File: src/rtl/framebuffer_writer.sv
// Framebuffer writer: buffers shaded pixels in a small FIFO and writes them to
// memory in raster order, flagging frame completion and dropped pixels.
module framebuffer_writer #(
    parameter int H_RES      = 320,
    parameter int V_RES      = 240,
    parameter int RGB_WIDTH  = 8,
    parameter int FIFO_DEPTH = 4,
    parameter int ADDR_WIDTH = 17
) (
    input  logic                     clk,
    input  logic                     reset,
    input  logic                     frame_start,
    input  logic [3*RGB_WIDTH-1:0]   color_in,
    input  logic                     color_valid_in,
    output logic                     color_ready_out,
    output logic [ADDR_WIDTH-1:0]    fb_addr_out,
    output logic [3*RGB_WIDTH-1:0]   fb_data_out,
    output logic                     fb_we_out,
    input  logic                     fb_ack_in,
    output logic                     busy_out,
    output logic                     frame_done_out,
    output logic                     overflow_out
);

    localparam int PIX_W = 3 * RGB_WIDTH;
    localparam int PTR_W = $clog2(FIFO_DEPTH);
    localparam int CNT_W = ADDR_WIDTH + 1;
    localparam logic [CNT_W-1:0] LAST_PIXEL = CNT_W'(H_RES * V_RES - 1);
    localparam logic [PTR_W:0]   FIFO_FULL  = (PTR_W + 1)'(FIFO_DEPTH);
    localparam logic [PTR_W:0]   FIFO_ONE   = (PTR_W + 1)'(1);

    typedef enum logic [1:0] {IDLE, ACTIVE, DRAIN, DONE} state_t;

    state_t               state;
    state_t               state_next;
    logic [PIX_W-1:0]     fifo_mem [FIFO_DEPTH];
    logic [PTR_W-1:0]     wr_ptr;
    logic [PTR_W-1:0]     rd_ptr;
    logic [PTR_W:0]       fifo_count;
    logic [CNT_W-1:0]     in_count;
    logic [ADDR_WIDTH-1:0] addr;
    logic                 overflow;

    logic fifo_full;
    logic fifo_empty;
    logic accepting;
    logic writing;
    logic ready;
    logic push;
    logic pop;
    logic drop;
    logic we;

    assign fifo_full  = (fifo_count == FIFO_FULL);
    assign fifo_empty = (fifo_count == '0);
    assign accepting  = (state == ACTIVE);
    assign writing    = (state == ACTIVE) || (state == DRAIN);
    assign ready      = accepting && !fifo_full;
    assign push       = color_valid_in && ready;
    assign drop       = accepting && color_valid_in && fifo_full;
    assign we         = writing && !fifo_empty;
    assign pop        = we && fb_ack_in;

    always_comb begin
        state_next = state;
        case (state)
            IDLE:   if (frame_start) state_next = ACTIVE;
            ACTIVE: if (push && (in_count == LAST_PIXEL)) state_next = DRAIN;
            // Leave as soon as the FIFO is, or is about to become, empty.
            DRAIN:  if (fifo_empty || (pop && (fifo_count == FIFO_ONE))) state_next = DONE;
            DONE:   state_next = IDLE;
            default: state_next = IDLE;
        endcase
    end

    always_ff @(posedge clk) begin
        if (reset) state <= IDLE;
        else       state <= state_next;
    end

    // Storage array carries no reset; the read port is gated while empty.
    always_ff @(posedge clk) begin
        if (push) fifo_mem[wr_ptr] <= color_in;
    end

    always_ff @(posedge clk) begin
        if (reset) begin
            wr_ptr     <= '0;
            rd_ptr     <= '0;
            fifo_count <= '0;
        end else begin
            if (push) wr_ptr <= wr_ptr + 1'b1;
            if (pop)  rd_ptr <= rd_ptr + 1'b1;
            case ({push, pop})
                2'b10:   fifo_count <= fifo_count + 1'b1;
                2'b01:   fifo_count <= fifo_count - 1'b1;
                default: fifo_count <= fifo_count;
            endcase
        end
    end

    always_ff @(posedge clk) begin
        if (reset) begin
            in_count <= '0;
            addr     <= '0;
            overflow <= 1'b0;
        end else if ((state == IDLE) && frame_start) begin
            in_count <= '0;
            addr     <= '0;
            overflow <= 1'b0;
        end else begin
            if (push) in_count <= in_count + 1'b1;
            if (pop)  addr     <= addr + 1'b1;
            if (drop) overflow <= 1'b1;
        end
    end

    assign color_ready_out = ready;
    assign fb_we_out       = we;
    assign fb_addr_out     = addr;
    assign fb_data_out     = we ? fifo_mem[rd_ptr] : '0;
    assign busy_out        = writing;
    assign frame_done_out  = (state == DONE);
    assign overflow_out    = overflow;

endmodule

File: config.mk
export PLATFORM = ihp-sg13g2
export DESIGN_NAME = framebuffer_writer
export DESIGN_NICKNAME = d
export VERILOG_FILES = /design/src/rtl/framebuffer_writer.sv
export SDC_FILE = /design/constraint.sdc
export NUM_CORES = 1
export LEC_CHECK = 0
export ABC_AREA = 1
export BUFFER_PORTS_ARGS = -buffer_cell sg13g2_buf_1
export CAP_MARGIN = 20
export CORE_ASPECT_RATIO = 1.5
export CORE_UTILIZATION = 35
export DETAILED_ROUTE_END_ITERATION = 7
export PLACE_DENSITY = 0.58
export SYNTH_ARGS = -nofsm -noshare
export SYNTH_HDL_FRONTEND = slang
export SYNTH_SLANG_ARGS = --single-unit
File: constraint.sdc
create_clock -name clk -period 2.64 [get_ports clk]
set_input_delay 0.396 -clock clk [delete_from_list [all_inputs] [get_ports clk]]
set_output_delay 0.396 -clock clk [all_outputs]
set_load 0.05 [all_outputs]
# ---- Word-level counts from Yosys, hierarchy flattened
# Memories as Yosys holds them, arrays and structs flattened. A register that Yosys moved wholly into a read port is not among the register bits.
# Cells that the tools add are included.
dict set report word_totals {
  ramBits 96
  wordCells 53
  out_inout_bits 46
  memories 1
  reg_bits 45
}
# memory depth width rd rd_clocked_by_memory_dff wr line
set memory_table {}
lappend memory_table {fifo_mem 4 24 1 1 1 36} ;# logic [PIX_W-1:0] fifo_mem [FIFO_DEPTH];
dict set report op_classes {
  eq_ne 11
  reduce_logical 18
  addsub 6
  n_mux 10
}
# operator n
set op_table {}
lappend op_table {{two-way mux 24 bit} 1}
lappend op_table {{adder 18 x 1 -> 18 bit (second input constant)} 1}
lappend op_table {{== test 18 x 17 -> 1 bit (second input constant)} 1}
lappend op_table {{adder 17 x 1 -> 17 bit (second input constant)} 1}
lappend op_table {{two-way mux 2 bit} 5}
lappend op_table {{logical AND 1 bit} 9}
lappend op_table {{case mux 2 bit (4 select lines)} 1}
lappend op_table {{== test 2 bit (second input constant)} 3}
lappend op_table {{case mux 3 bit (2 select lines)} 1}
lappend op_table {{adder 2 x 1 -> 2 bit (second input constant)} 2}
lappend op_table {{== test 2 x 1 -> 1 bit (second input constant)} 2}
lappend op_table {{inequality test 2 x 1 -> 1 bit (second input constant)} 2}
lappend op_table {{adder 3 x 1 -> 3 bit (second input constant)} 1}
lappend op_table {{== test 3 x 1 -> 1 bit (second input constant)} 1}
lappend op_table {{== test 3 bit (second input constant)} 1}
lappend op_table {{logical NOT 3 bit} 1}
lappend op_table {{AND reduction 3 bit} 1}
lappend op_table {{subtractor 3 x 1 -> 3 bit (second input constant)} 1}
lappend op_table {{logical NOT 1 bit} 2}
lappend op_table {{logical NOT 2 bit} 1}
lappend op_table {{logical OR 1 bit} 2}
lappend op_table {{two-way mux 1 bit} 2}
lappend op_table {{inequality test 2 bit (second input constant)} 1}
lappend op_table {{nonzero test 2 bit} 1}
lappend op_table {{OR reduction 2 bit} 1}

# ---- Depth between registers and ports, before layout
# Gate-level depths: netlist of run 1.
dict set report depth {
  word_depth 8
  ltp_mapped 17
  depth_no_buf 15
}

# ---- Worst setup path before layout of run 1
# OpenSTA, ideal clock, no wires.
dict set report synth_path {
  path_kind {register to register}
  startpoint {reg state[0]}
  endpoint {reg addr[10], in the netlist fb_addr_out[10]}
  t_arrival_ns 1.575
  required_ns 2.510
  setup_time_ns 0.130
  path_stages_with_launch 18
  slack_ns 0.935
  path_cell_list {dfrbpq_1 inv_4 nor2_2 inv_1 nand2_1 o21ai_1 buf_4 nor2b_1 buf_2 and3_1 nand2_1 inv_1 nand2_1 nor2_2 nand2_1 nor2b_1 nor2_1 nor3_1}
}
dict set report synth_via {
  elab_chain_cells 4
}
# element line
set synth_rtl {}
lappend synth_rtl {{start, declared} 34} ;# state_t state;
lappend synth_rtl {{start signal, assigned} 78} ;# else state <= state_next;
lappend synth_rtl {{== test 2 x 1 -> 1 bit or == test 2 bit (tied branches)} 57} ;# assign writing = (state == ACTIVE) || (state == DRAIN);
lappend synth_rtl {{logical OR 1 bit (*)} 57}
lappend synth_rtl {{net busy_out} 20} ;# output logic busy_out,
lappend synth_rtl {{logical AND 1 bit (*)} 61} ;# assign we = writing && !fifo_empty;
lappend synth_rtl {{logical AND 1 bit (*)} 62} ;# assign pop = we && fb_ack_in;
lappend synth_rtl {{end signal, assigned} 113} ;# if (pop) addr <= addr + 1'b1;
lappend synth_rtl {{end, declared} 41} ;# logic [ADDR_WIDTH-1:0] addr;
# Mark *: on every way through the listed nets, which the timed path passes. The rest lies on a longest branch.
# A chain may end at the register's enable or synchronous reset.

# ---- Worst setup path after layout of run 1
dict set report layout_path {
  startpoint {reg fifo_count[0]}
  endpoint {out fb_data_out[3]}
}
dict set report layout_via {
  elab_chain_cells 4
}
# element line
set layout_rtl {}
lappend layout_rtl {{start, declared} 39} ;# logic [PTR_W:0] fifo_count;
lappend layout_rtl {{start signal, assigned} 95} ;# 2'b10: fifo_count <= fifo_count + 1'b1;
lappend layout_rtl {{start signal, assigned} 96} ;# 2'b01: fifo_count <= fifo_count - 1'b1;
lappend layout_rtl {{start signal, assigned} 97} ;# default: fifo_count <= fifo_count;
lappend layout_rtl {{logical NOT 3 bit} 55} ;# assign fifo_empty = (fifo_count == '0);
lappend layout_rtl {{logical NOT 1 bit} 61}
lappend layout_rtl {{logical AND 1 bit} 61}
lappend layout_rtl {{two-way mux 24 bit} 121} ;# assign fb_data_out = we ? fifo_mem[rd_ptr] : '0;
lappend layout_rtl {{end, declared} 17} ;# output logic [3*RGB_WIDTH-1:0] fb_data_out,
# Every way passes these cells.

==> results.sh, run 1 <==
export IMPL_cp_num_buf_inv=4
export IMPL_start_util_pct=35.7
export IMPL_leakage_nw=1250
export IMPL_first_iter_violations=246
export IMPL_grt_overflow=0
export IMPL_hold_class="in -> reg"
export IMPL_fin_setup_tns_ps=0
export IMPL_wl_metal4_microns=173
export IMPL_core_sq_um=34600
export IMPL_clock_latency_ps=370
export IMPL_hold_viol=0
export IMPL_wire_per_inst_microns=20.4
export IMPL_critPathArrivalTime_ps=1790
export IMPL_drv_slew=0
export IMPL_drc_errors=0
export IMPL_ir_drop_uv=11000
export IMPL_die_w_microns=188
export IMPL_hp_start="color_valid_in"
export IMPL_cts_setup_buffers=0
export IMPL_clk_pin_slew_ps=30
export IMPL_final_cells=1100
export IMPL_cp_startpoint="fifo_count[0]"
export IMPL_dr_total_vias=5646
export IMPL_cts_resized=0
export IMPL_rsz0062_at_grt="false"
export IMPL_clock_sinks=143
export IMPL_status="complete, but fails checks"
export IMPL_setup_violations=0
export IMPL_wl_metal2_microns=13100
export IMPL_cp_max_fo=8
export IMPL_ys_seq_area_share_pct=56.7
export IMPL_cts_buffer_depth=3
export IMPL_grt_use_total_pct=6.29
export IMPL_timing_critical_path_to_type="primary output"
export IMPL_diodes=0
export IMPL_crit_chain="inv_1, nand2_1, o21ai_1, buf_1, buf_1, a21oi_1, buf_1"
export IMPL_fin_worst_skew_ps=6.96
export IMPL_final_seq_area_sq_um=7010
export IMPL_num_rows=60
export IMPL_use_metal2_pct=16.8
export IMPL_violations="max-fanout violations"
export IMPL_synth_area_sq_um=12300
export IMPL_slew_headroom_pct=84.4
export IMPL_cp_start_kind="flop"
export IMPL_io_buffers=74
export IMPL_antenna_found_initial=0
export IMPL_synth_cell_types=27
export IMPL_synth_cells=801
export IMPL_grt_pass1_wl_microns=36100
export IMPL_fill_cells=2167
export IMPL_cellPowerDensity_nw_per_um2=410
export IMPL_die_h_microns=265
export IMPL_max_stage_delay_ps=340
export IMPL_drive_above_1_share_pct=5.82
export IMPL_tightest_slew_ps=391
export IMPL_cts_buffers=49
export IMPL_clock_root_buffer="buf_8"
export IMPL_nets=1116
export IMPL_cts_max_level=5
export IMPL_slowest_stage="o21ai_1"
export IMPL_period_share_pct=82.7
export IMPL_dr_wl_metal3_microns=9070
export IMPL_grt_max_degree=17
export IMPL_p_total_mw=6.41
export IMPL_totalWireLength_microns=22400
export IMPL_vias_per_cell=5.13
export IMPL_drv_fanout=1
export IMPL_place_hpwl_microns=17000
export IMPL_max_cap_violations=0
export IMPL_synth_area_per_cell_sq_um=15.4
export IMPL_gp_congestion=0.498
export IMPL_detail_route_antenna_nets=0
export IMPL_drt_pass1_iter_count=4
export IMPL_max_freq_mhz=458
export IMPL_taps=0
export IMPL_final_min_clock_period_ps=2180
export IMPL_critPathTopFamily="buffers and inverters"
export IMPL_first_global_vias=5765
export IMPL_use_metal4_pct=0
export IMPL_fin_hold_ws_ps=257
export IMPL_area_growth_pct=26.7
export IMPL_io_pins=75
export IMPL_yosysWarnings=1
export IMPL_place_inst=1036
export IMPL_ys_ff_latch=143
export IMPL_use_metal3_pct=9.25
export IMPL_holdBufCountCts=0
export IMPL_worstPathRequired_ps=2240
export IMPL_multi_input_area_sq_um=4490
export IMPL_critPathKind="reg -> out"
export IMPL_grt_busiest_layer="Metal2"
export IMPL_final_util_pct=45.2
export IMPL_cpMostUsedCell="buf_1"
export IMPL_tritoncts="done"
export IMPL_die_area_sq_um=49900
export IMPL_r2r_start="state[0]"
-- kinds of logic after synthesis --
| group | Yosys count | share of synthesized area (%) |
|---|---|---|
| compound gates | 195 | 14.4 |
| xor+xnor | 5 | 0.588 |
| buf+inv | 137 | 6.83 |
| flops | 143 | 56.7 |
| other cells | 1 | 0.0588 |
| simple gates | 320 | 21.4 |
-- through the flow --
step / worst slack [ps] / cell area, sq um
after global placement: 745 / 14100
after global routing: 265 / 15600
final: 458 / 15600
after CTS: 386 / 15600
after detailed placement: 705 / 14100
after floorplan: 935 / 13400
-- Yosys cell counts --
cell        n  share of area (%)
buf_1      44                2.6
nand3_1    32                2.4
nand4_1     5               0.44
xnor2_1     4               0.47
nand2b_1   49                3.6
a21oi_2     1               0.12
inv_4       1              0.088
a21oi_1    64                4.7
nor4_2      1               0.18
nor3_1     36                2.6
nor2_2      6               0.53
nor4_1      1              0.088
nor2_1     42                2.5
nor3_2      1               0.13
buf_4       1               0.12
inv_1      90                4.0
nor2b_1     8               0.59
o21ai_1   129                9.5
and3_1      3               0.31
buf_2       1              0.073
and2_1      1              0.073
tiehi       1              0.059
a22oi_1     1              0.088
dfrbpq_1  143                 57
nand2_1   133                7.8
xor2_1      1               0.12
nand2_2     2               0.18
-- power breakdown --
| part | switching, mW | internal (mW) | total [mW] |
|---|---|---|---|
| logic | 0.280 | 0.188 | 0.468 |
| registers | 0.0730 | 3.27 | 3.34 |
| clock network | 0.788 | 1.81 | 2.60 |
-- final cells by class --
type,instances,area share (%)
multi-input combinational,520,28.7
sequential,143,44.8
clock inverter,15,0.522
clock buffer,49,9.61
inverter,91,3.20
timing repair buffer,139,6.55
tie,143,6.63
-- worst min-delay path, stage by stage --
cell and delay (ps):
buf_1 70, nand3_1 60, a21oi_1 60
-- registers in the layout, indices dropped and copies added (netlist names), named ones only --
signal,count
fifo_mem,96
in_count,18
fb_addr_out,17
fifo_count,3
rd_ptr,2
state,2
wr_ptr,2
overflow_out,1
-- worst paths after layout --
kind,end,cells past startpoint,slack (ps)
max,fb_data_out[3],7,460
min,overflow_out,3,260
max reg2reg,fb_addr_out[10],15,810
min reg2reg,fifo_mem[1][16],2,280
-- metal layers --
layer	vias to the layer above	part of all wire [%]
Metal1	3164	-
Metal2	2452	59
Metal3	30	41
Metal4	0	0.77
Metal5	-	0
-- layout by cell type (no fill, tap or decap), drive strengths merged, types with 37 or more instances in the layout --
cell type	instances
inv	106
o21ai	129
a21oi	65
dfrbpq	143
nor2	48
nand2b	49
buf	188
nand2	135
nor3	37
tiehi	143
Note: power is estimated with default switching activity, not from simulation.
==> inputs of run 2 (changes only) <==
--- a/config.mk
+++ b/config.mk
@@ -11,7 +11,7 @@
 export CORE_ASPECT_RATIO = 1.5
 export CORE_UTILIZATION = 35
 export DETAILED_ROUTE_END_ITERATION = 7
-export PLACE_DENSITY = 0.58
+export PLACE_DENSITY = 0.6
 export SYNTH_ARGS = -nofsm -noshare
 export SYNTH_HDL_FRONTEND = slang
 export SYNTH_SLANG_ARGS = --single-unit
==> constraint.sdc (replaced) <==
create_clock -name clk -period 1.9 [get_ports clk]
set_input_delay 0.285 -clock clk [delete_from_list [all_inputs] [get_ports clk]]
set_output_delay 0.285 -clock clk [all_outputs]
set_load 0.05 [all_outputs]
==> run 2 against run 1 <==
  * Sequential share of layout area is 1.4 points lower
  * Clock power increased by 39%
  * Largest cell class unchanged
  * Flip-flop and latch count unchanged
  * The run still ends with max-fanout violations unresolved
  * Global-route usage barely moved
  * Critical endpoint is now fifo_mem[0][1]
  * Power rose by 40%
  * Core utilization is 1.4 points higher
==> results.sh, run 2 (synthesis gave the netlist of run 1 again) <==
export IMPL_cts_max_level=5
export IMPL_clock_sinks=143
export IMPL_first_global_vias=5826
export IMPL_critPathArrivalTime_ps=2030
export IMPL_slew_headroom_pct=84.7
export IMPL_worstPathRequired_ps=2150
export IMPL_cp_max_fo=8
export IMPL_area_growth_pct=30.8
export IMPL_period_share_pct=93.9
export IMPL_clk_pin_slew_ps=30
export IMPL_place_inst=1044
export IMPL_leakage_nw=1230
export IMPL_die_w_microns=188
export IMPL_cellPowerDensity_nw_per_um2=555
export IMPL_drc_errors=0
export IMPL_drv_fanout=1
export IMPL_holdPathEnd="fifo_mem[3][9]"
export IMPL_r2r_slack_ps=120
export IMPL_max_freq_mhz=561
export IMPL_die_h_microns=265
export IMPL_final_util_pct=46.6
export IMPL_largest_reg_flops=96
export IMPL_clock_root_buffer="buf_8"
export IMPL_fin_hold_ws_ps=149
export IMPL_gp_congestion=0.486
export IMPL_hp_start="color_in[9]"
export IMPL_place_ws_ps=150
export IMPL_io_pins=75
export IMPL_tightest_slew_ps=383
export IMPL_cts_buffers=49
export IMPL_setup_ws_ps=116
export IMPL_grt_use_total_pct=6.25
export IMPL_clock_latency_ps=370
export IMPL_rsz0062_at_grt="true"
export IMPL_grt_pass1_wl_microns=36400
export IMPL_io_buffers=74
export IMPL_first_iter_violations=232
export IMPL_layout_common_cells="tiehi (143), dfrbpq_1 (142), nand2_1 (133), o21ai_1 (129), buf_1 (114)"
export IMPL_antenna_found_initial=0
export IMPL_regMostFlops="fifo_mem"
export IMPL_cts_buffer_depth=3
export IMPL_critPathKind="reg -> reg"
export IMPL_taps=0
export IMPL_wire_per_inst_microns=20.2
export IMPL_status="complete, but fails checks"
export IMPL_use_metal2_pct=17.0
export IMPL_dr_total_vias=5728
export IMPL_drive_above_1_share_pct=10.2
export IMPL_final_min_clock_period_ps=1780
export IMPL_cp_start_kind="flop"
export IMPL_hold_path_depth=3
export IMPL_detail_route_antenna_nets=0
export IMPL_max_cap_violations=0
export IMPL_grt_overflow=0
export IMPL_start_util_pct=35.7
export IMPL_tritoncts="done"
export IMPL_ir_drop_uv=10200
export IMPL_drv_slew=0
export IMPL_timing_critical_path_to_type="flop"
export IMPL_diodes=0
export IMPL_final_cells=1113
export IMPL_p_total_mw=8.97
export IMPL_fin_worst_skew_ps=4.95
export IMPL_use_metal3_pct=8.98
export IMPL_vias_per_cell=5.15
export IMPL_setup_violations=0
export IMPL_drt_pass1_iter_count=4
export IMPL_place_hpwl_microns=17100
export IMPL_use_metal4_pct=0
export IMPL_nets=1129
export IMPL_grt_busiest_layer="Metal2"
export IMPL_core_sq_um=34600
export IMPL_violations="max-fanout violations"
export IMPL_num_rows=60
export IMPL_reg2reg_to="fifo_mem[0][1]"
export IMPL_final_common_cell="tiehi"
export IMPL_hold_viol=0
export IMPL_r2r_start="state[0]"
export IMPL_totalWireLength_microns=22500
export IMPL_hold_class="in -> reg"
export IMPL_die_area_sq_um=49900
export IMPL_reg2reg_depth=13
export IMPL_grt_max_degree=17
## run 2: worst max-delay path by stage
stage / slack, ps / endpoint / from
3_5_place_dp: 150 / fifo_mem[0][1] / color_valid_in
4_1_cts: 0.5 / fb_data_out[5] / state[0]
5_1_grt: -4 / fifo_mem[0][1] / state[0]
2_1_floorplan: 200 / fb_addr_out[10] / state[0]
6_report: 120 / fifo_mem[0][1] / state[0]
3_3_place_gp: 280 / in_count[17] / color_valid_in
## run 2: cell type report
class | instances | area (sq um)
clock buffers | 49 | 1500
clock inverters | 15 | 81.6
fillers | 2109 | 18500
inverters | 91 | 503
multi-input cells | 520 | 4560
flip-flops and latches | 143 | 7010
tie cells | 143 | 1040
repair buffers | 152 | 1450
## run 2: timing repair
action                                  4_1_cts  5_1_grt
setup buffers                                 0        5
hold buffers                                  0        0
pin swaps                                     0        1
endpoints found under the setup margin       18       24
gates resized for setup                      20       36
cloned                                        0        0
## run 2: stage by stage
step           setup TNS [ps]  area, sq um
6_report                    0        16100
3_3_place_gp                0        14200
5_1_grt                 -6.20        16100
4_1_cts                     0        15900
3_5_place_dp                0        14300
2_1_floorplan               0        13400
## run 2: critical path: stages, from the launching register on
cell	delay, ps
dfrbpq_1	220
inv_4	50
nor2_2	90
buf_1	100
nand2_2	50
nor2_2	70
buf_1	160
nand3_1	370
buf_8	190
buf_8	80
buf_1	140
buf_1	100
nand2_1	30
o21ai_1	40
## run 2: where the power goes
part           switching, mW  internal, mW
sequential             0.103          4.54
combinational          0.410         0.309
clock                   1.09          2.52
total                   1.60          7.36
## run 2: routing by layer
layer,vias up,wire length [microns]
Metal1,3188,-
Metal2,2484,13200
Metal3,56,8840
Metal4,0,478
Metal5,-,0
==> inputs of run 3 (changes only) <==
==> constraint.sdc (replaced) <==
create_clock -name clk -period 1.9 [get_ports clk]
set_input_delay 0.38 -clock clk [delete_from_list [all_inputs] [get_ports clk]]
set_output_delay 0.38 -clock clk [all_outputs]
set_load 0.05 [all_outputs]
==> run 3 against run 2 <==
  * The flow still finishes with violations (max-fanout violations)
  * Die area unchanged
  * Clock power about the same
  * Clock-buffer cell count unchanged
  * Cell count down 0.45%
  * Hold slack better by 73 ps
  * Critical path type is now reg -> out
  * Largest cell class unchanged
==> results.sh, run 3 (synthesis gave the netlist of run 1 again) <==
export IMPL_totalWireLength_microns=22100
export IMPL_die_w_microns=188
export IMPL_r2r_start="state[0]"
export IMPL_regMostFlops="fifo_mem"
export IMPL_clock_sinks=143
export IMPL_ir_drop_uv=7280
export IMPL_max_cap_violations=0
export IMPL_cp_start_kind="flop"
export IMPL_holdBufCountCts=0
export IMPL_r2r_slack_ps=280
export IMPL_io_buffers=74
export IMPL_num_rows=60
export IMPL_nets=1124
export IMPL_cts_buffers=49
export IMPL_first_iter_violations=249
export IMPL_gp_congestion=0.490
export IMPL_critPathArrivalTime_ps=1370
export IMPL_fin_setup_tns_ps=0
export IMPL_drv_slew=0
export IMPL_violations="max-fanout violations"
export IMPL_cts_buffer_depth=3
export IMPL_area_growth_pct=31.4
export IMPL_die_h_microns=265
export IMPL_hold_class="in -> reg"
export IMPL_grt_pass1_wl_microns=36200
export IMPL_cts_max_level=5
export IMPL_wire_per_inst_microns=19.9
export IMPL_grt_max_degree=17
export IMPL_dr_total_vias=5680
export IMPL_reg2reg_depth=16
export IMPL_drv_fanout=1
export IMPL_fill_cells=2103
export IMPL_drc_errors=0
export IMPL_hp_start="color_valid_in"
export IMPL_clock_latency_ps=370
export IMPL_detail_route_antenna_nets=0
export IMPL_final_min_clock_period_ps=1750
export IMPL_clock_root_buffer="buf_8"
export IMPL_taps=0
export IMPL_hold_viol=0
export IMPL_holdPathEnd="overflow_out"
export IMPL_place_ws_ps=186
export IMPL_vias_per_cell=5.13
export IMPL_place_hpwl_microns=16800
export IMPL_p_total_mw=8.97
export IMPL_clk_pin_slew_ps=30
export IMPL_layout_common_cells="dfrbpq_1 (143), tiehi (143), nand2_1 (133), o21ai_1 (129), buf_1 (107)"
export IMPL_tritoncts="done"
export IMPL_die_area_sq_um=49900
export IMPL_critPathKind="reg -> out"
export IMPL_largest_reg_flops=96
export IMPL_antenna_found_initial=0
export IMPL_grt_use_total_pct=6.20
export IMPL_tightest_slew_ps=261
export IMPL_drt_pass1_iter_count=4
export IMPL_diodes=0
export IMPL_timing_critical_path_to_type="primary output"
export IMPL_drive_above_1_share_pct=11.1
export IMPL_fin_worst_skew_ps=7.23
export IMPL_core_sq_um=34600
export IMPL_period_share_pct=92.3
export IMPL_cellPowerDensity_nw_per_um2=553
export IMPL_start_util_pct=35.7
export IMPL_fin_hold_ws_ps=223
export IMPL_setup_ws_ps=146
export IMPL_first_global_vias=5917
export IMPL_max_freq_mhz=570
export IMPL_io_pins=75
export IMPL_reg2reg_to="fb_addr_out[10]"
export IMPL_leakage_nw=1230
export IMPL_status="complete, but fails checks"
export IMPL_hold_path_depth=3
export IMPL_grt_overflow=0
export IMPL_final_util_pct=46.9
export IMPL_setup_violations=0
export IMPL_slew_headroom_pct=89.6
export IMPL_cp_max_fo=6
export IMPL_worstPathRequired_ps=1520
## run 3: cell types whose count changed in the layout (fill, tap and decap cells not counted), moves of 3 or more
cell,change
buf_8,+3
buf_1,-7
buf_2,-6
a21oi_2,+7
buf_4,+5
a21oi_1,-7
## run 3: worst max-delay path, stage by stage, from the launching register on
cell      delay [ps]
dfrbpq_1         210
inv_4             40
nor2_2            90
inv_1             60
nand2_1           50
o21ai_1           90
buf_4            120
buf_4            110
a21oi_1          110
buf_8            120
## run 3: through the flow
stage,area (sq um),instances
3_3_place_gp,14300,1043
4_1_cts,15900,1108
6_report,16200,1108
5_1_grt,16200,1108
2_1_floorplan,13400,943
3_5_place_dp,14300,1043
## run 3: timing repair
action                     4_1_cts  5_1_grt
setup buffers                    1        0
hold endpoints to repair         0        0
cloned                           0        0
setup endpoints to repair       25       25
gates resized for setup         22       48
pin swaps                        0        0
## run 3: worst max path at each step
stage,start,to,depth (start not counted)
2_1_floorplan,state[0],fb_addr_out[10],17
3_5_place_dp,color_valid_in,in_count[16],11
3_3_place_gp,color_valid_in,in_count[16],11
4_1_cts,state[0],fb_data_out[21],9
6_report,state[0],fb_data_out[4],9
5_1_grt,state[0],fb_data_out[4],9
## run 3: area by class of cell
| class | instances | area (sq um) | area share, % |
|---|---|---|---|
| sequential | 143 | 7010 | 43.2 |
| multi-input combinational | 520 | 4600 | 28.4 |
| clock buffer | 49 | 1500 | 9.27 |
| timing repair buffer | 147 | 1490 | 9.17 |
| tie | 143 | 1040 | 6.40 |
| inverter | 91 | 504 | 3.11 |
| clock inverter | 15 | 81.6 | 0.503 |
## run 3: layer usage
| metal | wire, microns | vias up | GRT usage [%] |
|---|---|---|---|
| Metal5 | 0 | - | 0 |
| Metal4 | 347 | 0 | 0.0813 |
| Metal3 | 8680 | 47 | 8.81 |
| Metal1 | - | 3176 | - |
| Metal2 | 13000 | 2457 | 16.9 |
## run 3: where the power goes
group          internal (mW)  switching, mW
sequential              4.54          0.101
clock                   2.52           1.07
combinational          0.320          0.415
total                   7.38           1.59
